<file path="src/rtl/seq_pattern_detector.sv">
// Serial pattern detector: matches a loadable DEPTH-symbol pattern on a valid-qualified symbol stream.
// Optional sticky match flag enabled by defining SEQ_DET_STICKY_EN.
module seq_pattern_detector #(
  parameter int SYM_W = 1,
  parameter int DEPTH = 5,
  parameter int CNT_W = 8,
  parameter logic [DEPTH*SYM_W-1:0] RST_PATTERN = {DEPTH*SYM_W{1'b1}}
) (
  input  logic                   clk_i,
  input  logic                   rstn_i,
  input  logic                   load_i,
  input  logic [DEPTH*SYM_W-1:0] pattern_i,
  input  logic                   overlap_i,
  input  logic                   valid_i,
  input  logic [SYM_W-1:0]       sym_i,
`ifdef SEQ_DET_STICKY_EN
  input  logic                   sticky_clr_i,
  output logic                   sticky_o,
`endif
  output logic                   det_o,
  output logic [CNT_W-1:0]       cnt_o
);

  localparam int FILL_W = $clog2(DEPTH + 1);
  localparam logic [FILL_W-1:0] FILL_FULL = FILL_W'(DEPTH);

  logic [DEPTH*SYM_W-1:0] pat_q;
  logic [DEPTH*SYM_W-1:0] hist_q;
  logic [DEPTH*SYM_W-1:0] hist_n;
  logic [FILL_W-1:0]      fill_q;
  logic [FILL_W-1:0]      fill_n;
  logic                   match_n;

  // Newest symbol always enters at slice 0.
  generate
    if (DEPTH == 1) begin : g_hist_single
      assign hist_n = sym_i;
    end else begin : g_hist_shift
      assign hist_n = {hist_q[(DEPTH-1)*SYM_W-1:0], sym_i};
    end
  endgenerate

  always_comb begin
    fill_n  = fill_q;
    match_n = 1'b0;
    // In non-overlap mode the symbol following a match starts a fresh window.
    if (det_o && !overlap_i) begin
      fill_n = FILL_W'(1);
    end else if (fill_q < FILL_FULL) begin
      fill_n = fill_q + 1'b1;
    end
    match_n = (fill_n == FILL_FULL) && (hist_n == pat_q);
  end

  always_ff @(posedge clk_i or negedge rstn_i) begin
    if (!rstn_i) begin
      pat_q  <= RST_PATTERN;
      hist_q <= '0;
      fill_q <= '0;
      det_o  <= 1'b0;
      cnt_o  <= '0;
    end else if (load_i) begin
      pat_q  <= pattern_i;
      hist_q <= '0;
      fill_q <= '0;
      det_o  <= 1'b0;
      cnt_o  <= '0;
    end else if (valid_i) begin
      hist_q <= hist_n;
      fill_q <= fill_n;
      det_o  <= match_n;
      if (match_n && (cnt_o != {CNT_W{1'b1}})) begin
        cnt_o <= cnt_o + 1'b1;
      end
    end
  end

`ifdef SEQ_DET_STICKY_EN
  // A match on the same edge as a clear request keeps the flag set.
  always_ff @(posedge clk_i or negedge rstn_i) begin
    if (!rstn_i) begin
      sticky_o <= 1'b0;
    end else if (load_i) begin
      sticky_o <= 1'b0;
    end else if (valid_i && match_n) begin
      sticky_o <= 1'b1;
    end else if (sticky_clr_i) begin
      sticky_o <= 1'b0;
    end
  end
`endif

endmodule

</file>
<file path="config.mk">
export PLATFORM = asap7
export DESIGN_NAME = seq_pattern_detector
export DESIGN_NICKNAME = d
export VERILOG_FILES = /design/src/rtl/seq_pattern_detector.sv
export SDC_FILE = /design/constraint.sdc
export NUM_CORES = 1
export LEC_CHECK = 0
export ABC_AREA = 1
export BUFFER_PORTS_ARGS = -buffer_cell BUFx2_ASAP7_75t_R
export CAP_MARGIN = 5
export CORE_MARGIN = 1.5
export CORE_UTILIZATION = 58
export CORNER = WC
export CTS_CLUSTER_DIAMETER = 8
export CTS_CLUSTER_SIZE = 8
export DETAILED_ROUTE_END_ITERATION = 6
export GPL_ROUTABILITY_DRIVEN = 0
export HOLD_SLACK_MARGIN = 12.0
export PLACE_DENSITY_LB_ADDON = 0.15
export SETUP_SLACK_MARGIN = 2.0
export SYNTH_ARGS = -nofsm -noshare
export SYNTH_HDL_FRONTEND = slang
export SYNTH_SLANG_ARGS = --single-unit
</file>
<file path="constraint.sdc">
# times in ps, capacitances in fF
create_clock -name clk_i -period 370 [get_ports clk_i]
set_input_delay 37 -clock clk_i [delete_from_list [all_inputs] [get_ports clk_i]]
set_output_delay 37 -clock clk_i [all_outputs]
set_load 2 [all_outputs]
</file>
* Word-level counts from Yosys, hierarchy flattened *
Cells that the tools add are included.

cells by class
  add/sub/neg operators = 2
  $lt $le $gt $ge = 1
  eq/ne operators = 3
  muxes and demuxes = 11
  reductions and logical operators = 7

operators by type and width
  kind                                                            number
  8-bit two-way mux                                               3
  3-bit two-way mux                                               4
  8-bit by 1-bit adder with 8-bit output (second input constant)  1
  4-bit two-way mux                                               2
  8-bit inequality test (second input constant)                   1
  5-bit == test                                                   1
  2-bit nonzero test                                              2
  3-bit by 1-bit adder with 3-bit output (second input constant)  1
  3-bit == test (second input constant)                           1
  1-bit logical AND                                               3
  3-bit less-than comparator (second input constant)              1
  1-bit two-way mux                                               2
  2-bit AND reduction                                             1
  1-bit zero test                                                 1

word-level totals
  register bits = 21
  output and inout port bits = 9
  word-level logic and storage cells = 29

* Depth between registers and ports, before layout *
Gate-level depths: netlist of the first run.

  depth after elaboration = 9
  mapped depth = 8
  mapped depth without buffers = 8

* Least setup slack after synthesis of the first run *
Ideal clock, no wire load.

  path kind = register -> register
  start = register fill_q[2]
  end = register cnt_o[2]
  library setup time = 35.9 ps
  arrival time = 305.9 ps
  slack = 28.2 ps
  cell stages (with the launch flop) = 9
  period minus slack after synthesis = 341.8 ps
  cell sequence = DFFASRHQNx1 -> INVx3 -> NAND2x2 -> NOR2x2 -> NAND2x2 -> INVx4 -> NAND3x2 -> NAND3x1 -> NAND2x2

on the way
  word-level cells in the longest chain between the ends = 8
  elaborated cells on any way between the ends = 9
  classes of those cells = add/sub (1); order compare (1); eq/ne (1); mux (2); reduce/logical (4)

ends and longest elaborated chain
  item                                                                                  line    source
  start: declaration                                                                    30      logic [FILL_W-1:0] fill_q;
  start signal: assignment                                                              70      fill_q <= fill_n;
  3-bit by 1-bit adder with 3-bit output or 3-bit less-than comparator (tied branches)  50, 49
  3-bit two-way mux *                                                                   49      end else if (fill_q < FILL_FULL) begin
  3-bit two-way mux *                                                                   47      if (det_o && !overlap_i) begin
  3-bit == test *                                                                       52      match_n = (fill_n == FILL_FULL) && (hist_n == pat_q);
  1-bit logical AND *                                                                   52
  1-bit logical AND *                                                                   72      if (match_n && (cnt_o != {CNT_W{1'b1}})) begin
  2-bit nonzero test (no source line) *                                                 --
  2-bit AND reduction (no source line) *                                                --
  end signal: assignment                                                                73      cnt_o <= cnt_o + 1'b1;
  end: declaration                                                                      21      output logic [CNT_W-1:0] cnt_o

Every way passes the cells marked *; elsewhere a longest branch is shown, timed or not.
A chain may end at the register's enable or synchronous reset.

* Worst setup path in the final report of the first run *
  start = register hist_q[2]
  end = register cnt_o[3]

on the way
  word-level cells in the longest chain between the ends = 5

ends and longest elaborated chain
  item                                  line  source
  start: declaration                    28    logic [DEPTH*SYM_W-1:0] hist_q;
  start signal: assignment              69    hist_q <= hist_n;
  5-bit == test                         52
  1-bit logical AND                     52
  1-bit logical AND                     72
  2-bit nonzero test (no source line)   --
  2-bit AND reduction (no source line)  --

Every way passes these cells.

==> summary.txt, run 1 <==
Status -> complete, no violations
DRT Pass-1 Iters -> 2
Storage element area -> 7.96 um2
Most used DFF post-synth -> DFFASRHQNx1
Final setup fails -> 0
Max-slew violation count -> 0
Routed vias -> 1,381
R2R depth -> 6
N_diodes -> 0
Nets -> 217
Fin util -> 77.9%
Crit-path slowest cell -> DFFASRHQNx1
Worst IR Drop VDD -> 3.64 mV
Sequential share of the synthesized area -> 38.9%
Pleak -> 260 nW
Synth cell types -> 27
Max-Cap Viols -> 0
Worst-margin pin slew -> 113 ps
Setup TNS -> 0 ps
Num CTS Buffers -> 3
Most frequent cells in the layout -> BUFx2, DFFASRHQNx1, TIEHIx1
Die span in y -> 8.94 um
Fin Hold WS -> 14.1 ps
Critical Path Stages -> 6
Hold Crit Class -> primary input to flop
First-pass GRT wire length -> 597 um
NetSw -> 0.0313 mW
Top delay family on crit path -> simple AND/OR/NAND/NOR gates
Slew HR -> 64.7%
Reg clk slew, reported paths -> 57 ps
Clock network fraction of design power -> 33.7%
Commonest non-fill, non-tap cell in the layout -> BUFx2
Via/cell ratio -> 5.59
Worst Path Required -> 415 ps
Number of top-level pins -> 20
Tmin final -> 359 ps
Placed cells -> 224
DRC Markers -> 0
P&R area growth vs syn -> 27.0%
Synth top area share -> 38.9%
CP max stage delay -> 114 ps
CTS tree -> done
CP endpoint kind -> flop
Setup crit end -> cnt_o[3]$_DFFE_PN0P_
WL per Instance -> 1.45 um
Synth async-reset ratio -> 100%
DIE WIDTH -> 8.94 um
Mean Syn Cell Area -> 0.146 um2
Cell Pwr Density -> 3620 mW/mm2
Global route overflow -> 0
Clk sinks -> 21
Synth area leaders -> DFFASRHQNx1, NOR2x1, XOR2x2
Yosys reg bits -> 21
Iter 0 DRT Violations -> 29
CP arrival -> 404 ps
RSZ-0062 raised after global routing -> false
Largest net degree at the start of global routing -> 17
WL final -> 359 um
RR Startpoint -> hist_q[2]$_DFFE_PN0P_
Switching Fraction -> 33.3%
Final period utilization -> 96.9%
Worst Setup SP -> hist_q[2]$_DFFE_PN0P_
Cell Area, Synth -> 20.5 um2
Cell-internal power -> 0.0624 mW
Cell taking the most area after synthesis -> DFFASRHQNx1
Clock buffer depth -> 2
CP max FO -> 7
Post-Syn Instances -> 140
Filler cell count -> 173
Antenna Nets Post-Route -> 0
Clk Latency, worst-skew pair -> 70 ps
# rows -> 21
Clock root buffer -> BUFx2
Hold Fails Final Rpt -> 0
Pwr Total -> 0.0939 mW
Sequential share of power -> 40.2%
Yosys Warn Count -> 1
Critical Path, Cell by Cell -> XNOR2x2, NAND2x1, NOR2x1, NAND3x2, NAND3x1, NAND2x2
R2r endpoint -> cnt_o[3]$_DFFE_PN0P_
Port Buf Inserts -> 19
Logic pwr share -> 26.1%
Footprint of the multi-input gates -> 11.2 um2
Die area -> 79.9 um2
Post-CTS resize count -> 0
Detailed Place HPWL -> 269 um
Critical path type -> flop to flop
Post-route insts no fill -> 247
Buf/Inv on CP -> 0
Worst reg2reg setup slack -> 11 ps
Gr usage total -> 5.69%
H-Tree Depth -> 1
Vias in the first global route -> 1,352
Core Area -> 33.4 um2
Clk_skew -> 6.37 ps
Starting Density -> 61.3%
Share of cells above drive strength 1 -> 41.0%
Startpoint Class -> flop
Highest Clock Rate -> 2790 MHz
area by class of cell:
class | instances | area share, %
clock buffer | 4 | 1.63
inverter | 21 | 3.93
multi-input combinational | 94 | 43.2
sequential | 21 | 30.6
tap | 42 | 4.71
tie | 21 | 3.54
timing repair buffer | 44 | 12.4
cell families (layout without fill, tap and decap cells):
logic type	count (synthesis)	after routing	share of synthesized area (%)
compound gates	27	27	14.7
xor+xnor	13	13	10.3
buf+inv	24	69	6.06
flops	21	21	38.9
other cells	1	21	0.214
simple gates	54	54	29.9
state kept, by name, indices dropped and copies added, names as in the netlist:
register  cells
cnt_o         8
det_o         1
fill_q        3
hist_q        4
pat_q         5
cell usage after synthesis, drive strengths merged, types with 4 or more instances:
master and instances:
OAI21 6, NAND3 4, DFFASRHQN 21, INV 21, AOI21 5, AO22 5
AO21 8, XOR2 8, NOR2 24, NAND2 17, XNOR2 5
per-stage QoR:
step	worst slack, ps	area [um2]
after detailed placement	14.8	24.2
after global placement	20.5	24.2
after global routing	0.354	26.0
after CTS	6.69	25.6
after floorplan	28.2	21.3
final	11.4	26.0
how the worst min path moves through the flow:
stage	from	to	cells past startpoint
6_report	pattern_i[4]	pat_q[4]$_DFFE_PN1P_	3
5_1_grt	pattern_i[4]	pat_q[4]$_DFFE_PN1P_	3
4_1_cts	pattern_i[4]	pat_q[4]$_DFFE_PN1P_	3
3_5_place_dp	rstn_i	fill_q[2]$_DFFE_PN0P_	1
3_3_place_gp	rstn_i	fill_q[2]$_DFFE_PN0P_	1
2_1_floorplan	rstn_i	pat_q[0]$_DFFE_PN1P_	0
worst reg2reg max path, delay by kind of cell, from the launching register on:
kind | cells | stage delay (ps)
flops | 1 | 114
xor+xnor | 1 | 67
simple gates | 5 | 153
repair_timing:
action | 4_1_cts | 5_1_grt
endpoints found under the setup margin | 0 | 6
endpoints found under the hold margin | 27 | 0
setup buffers | 0 | 5
hold buffers | 14 | 0
power groups by stage:
stage | clock [mW] | sequential [mW] | combinational [mW]
after detailed placement | 0 | 0.0390 | 0.0215
after global routing | 0.0332 | 0.0379 | 0.0256
final | 0.0317 | 0.0378 | 0.0245
after floorplan | 0 | 0.0390 | 0.0165
after CTS | 0.0321 | 0.0379 | 0.0235
after global placement | 0 | 0.0389 | 0.0212
per-layer routing:
layer | global-route usage [%] | wire (um) | vias to the layer above
M4 | 1.98 | 32 | 13
M1 | - | - | 546
M5 | 1.60 | 13 | 0
M2 | 12.1 | 129 | 753
M7 | 0 | 0 | -
M3 | 12.0 | 185 | 69
M6 | 0 | 0 | 0
Power figures use the tool's default switching activity.
==> run 2: changes to the inputs <==
--- a/config.mk
+++ b/config.mk
@@ -15,7 +15,7 @@
 export CTS_CLUSTER_SIZE = 8
 export DETAILED_ROUTE_END_ITERATION = 6
 export GPL_ROUTABILITY_DRIVEN = 0
-export HOLD_SLACK_MARGIN = 12.0
+export HOLD_SLACK_MARGIN = 15.0
 export PLACE_DENSITY_LB_ADDON = 0.15
 export SETUP_SLACK_MARGIN = 2.0
 export SYNTH_ARGS = -nofsm -noshare
==> summary.txt, run 2 (synthesized netlist as in run 1, its figures left out) <==
CP arrival -> 404 ps (about the same)
Max FFs per register -> 8 (unchanged)
Most flops, register -> cnt_o
Highest Clock Rate -> 2790 MHz (+0.12%)
Gr usage total -> 5.70% (+0.0091 points)
Largest net degree at the start of global routing -> 17 (unchanged)
M3 routed WL -> 186 um (+0.54%)
M2 wire length -> 129 um (unchanged)
Worst-margin pin slew -> 112 ps (-0.881 ps)
DRC Markers -> 0 (unchanged)
Biggest regs -> cnt_o (8), pat_q (5), hist_q (4)
Port Buf Inserts -> 19 (unchanged)
Top delay family on crit path -> simple AND/OR/NAND/NOR gates
Tmin final -> 358 ps (-0.413 ps)
Slew HR -> 65.0% (+0.28 points)
DRT Pass-1 Iters -> 2 (unchanged)
Max-Cap Viols -> 0 (unchanged)
# rows -> 21 (unchanged)
Hold Crit Class -> primary input to flop
Buf/Inv on CP -> 0 (unchanged)
Share of cells above drive strength 1 -> 41.3% (+0.29 points)
Commonest non-fill, non-tap cell in the layout -> BUFx2
Die area -> 79.9 um2 (unchanged)
Startpoint Class -> flop
RSZ-0062 raised after global routing -> false
Clk_skew -> 6.75 ps (+0.383 ps)
Critical Path, Cell by Cell -> XNOR2x2, NAND2x1, NOR2x1, NAND3x2, NAND3x1, NAND2x2
Routed vias -> 1,389 (+0.58%)
Cell Pwr Density -> 3620 mW/mm2 (about the same)
Reg clk slew, reported paths -> 57 ps (about the same)
Worst setup slack after layout -> 11.8 ps (+0.413 ps)
M4 wire len -> 32 um (unchanged)
Most frequent cells in the layout -> BUFx2, DFFASRHQNx1, TIEHIx1
Clock buffer depth -> 2 (unchanged)
Num CTS Buffers -> 3 (unchanged)
DIE WIDTH -> 8.94 um (unchanged)
N_diodes -> 0 (unchanged)
Worst IR Drop VDD -> 3.64 mV (+0.12%)
Die span in y -> 8.94 um (unchanged)
Iter 0 DRT Violations -> 30 (+3.4%)
Clk sinks -> 21 (unchanged)
Crit-path slowest cell -> DFFASRHQNx1
H-Tree Depth -> 1 (unchanged)
Detailed Place HPWL -> 269 um (unchanged)
Via/cell ratio -> 5.60 (+0.17%)
RR Startpoint -> hist_q[2]$_DFFE_PN0P_
Filler cell count -> 171 (-1.2%)
CTS tree -> done
Max-slew violation count -> 0 (unchanged)
Critical path type -> flop to flop
WL final -> 361 um (+0.56%)
Clock root buffer -> BUFx2
Fin util -> 78.1% (+0.22 points)
Number of top-level pins -> 20 (unchanged)
Pleak -> 261 nW (+0.36%)
Highest Signal Layer -> M5
Post-CTS resize count -> 0 (unchanged)
P&R area growth vs syn -> 27.4%
Starting Density -> 61.3% (unchanged)
Hold Fails Final Rpt -> 0 (unchanged)
Clk Latency, worst-skew pair -> 70 ps (about the same)
Setup TNS -> 0 ps (unchanged)
Antenna Nets Post-Route -> 0 (unchanged)
Worst Path Required -> 416 ps (about the same)
Final period utilization -> 96.8% (-0.11 points)
CP max stage delay -> 114 ps (about the same)
Worst Setup SP -> hist_q[2]$_DFFE_PN0P_
Status -> complete, no violations
CP max FO -> 7 (unchanged)
WL per Instance -> 1.46 um (+0.15%)
Global route overflow -> 0 (unchanged)
Dpl ws -> 14.8 ps (unchanged)
Core Area -> 33.4 um2 (unchanged)
Nets -> 218 (+0.46%)
HP Start -> load_i
Final setup fails -> 0 (unchanged)
Vias in the first global route -> 1,349 (-0.22%)
CP endpoint kind -> flop
First-pass GRT wire length -> 599 um (+0.34%)
run 2: cell count changes in the layout (fill, tap and decap cells not counted):
cell and change:
BUFx2 +1
run 2: per-layer routing:
layer | track usage [%] | vias up
M2 | 12.2 | 759
M4 | 1.98 | 13
M3 | 11.9 | 69
M6 | 0 | 0
M5 | 1.60 | 0
M1 | - | 548
M7 | 0 | -
run 2: worst paths after layout:
kind	to	slack [ps]	cells after the start
setup / recovery	cnt_o[3]$_DFFE_PN0P_	12	6
hold / removal	pat_q[3]$_DFFE_PN1P_	18	2
setup reg to reg	cnt_o[3]$_DFFE_PN0P_	12	6
hold reg to reg	cnt_o[7]$_DFFE_PN0P_	95	1
max in group asynchronous	cnt_o[7]$_DFFE_PN0P_	238	5
min in group asynchronous	pat_q[3]$_DFFE_PN1P_	24	4
run 2: final cells by class:
class                      count  area [um2]  share of cell area (%)
multi-input combinational     94        11.2                    43.0
sequential                    21        7.96                    30.6
timing repair buffer          45        3.30                    12.6
tap                           42        1.22                    4.70
inverter                      21        1.02                    3.92
tie                           21       0.919                    3.53
clock buffer                   4       0.423                    1.62
run 2: stage by stage:
step | cell area [um2] | std cells | hold WS (ps) | power [mW]
after floorplan | 21.3 | 160 | -5.84 | 0.0554
after detailed placement | 24.2 | 224 | 70.0 | 0.0605
after global routing | 26.1 | 248 | 16.5 | 0.0969
after global placement | 24.2 | 224 | 69.1 | 0.0601
after CTS | 25.7 | 243 | 15.6 | 0.0937
final | 26.1 | 248 | 17.9 | 0.0942
run 2: worst reg2reg max path: cells and delay by family, from the launching register on:
kind                      cells  stage delay (ps)
DFF                           1              114
and+or+nand+nor               5              153
xor gates and xnor gates      1               67
run 2: what timing repair did:
item,CTS,global route
setup buffers,0,5
hold buffers,15,0
endpoints found under the setup margin,0,6
hold endpoints to repair,27,0
run 2: power by group:
| group | leakage, nW | switching, mW | total, mW | internal (mW) |
|---|---|---|---|---|
| logic | 213 | 0.0127 | 0.0246 | 0.0117 |
| registers | 41.6 | 0.00229 | 0.0378 | 0.0354 |
| clock network | 7.07 | 0.0164 | 0.0319 | 0.0154 |
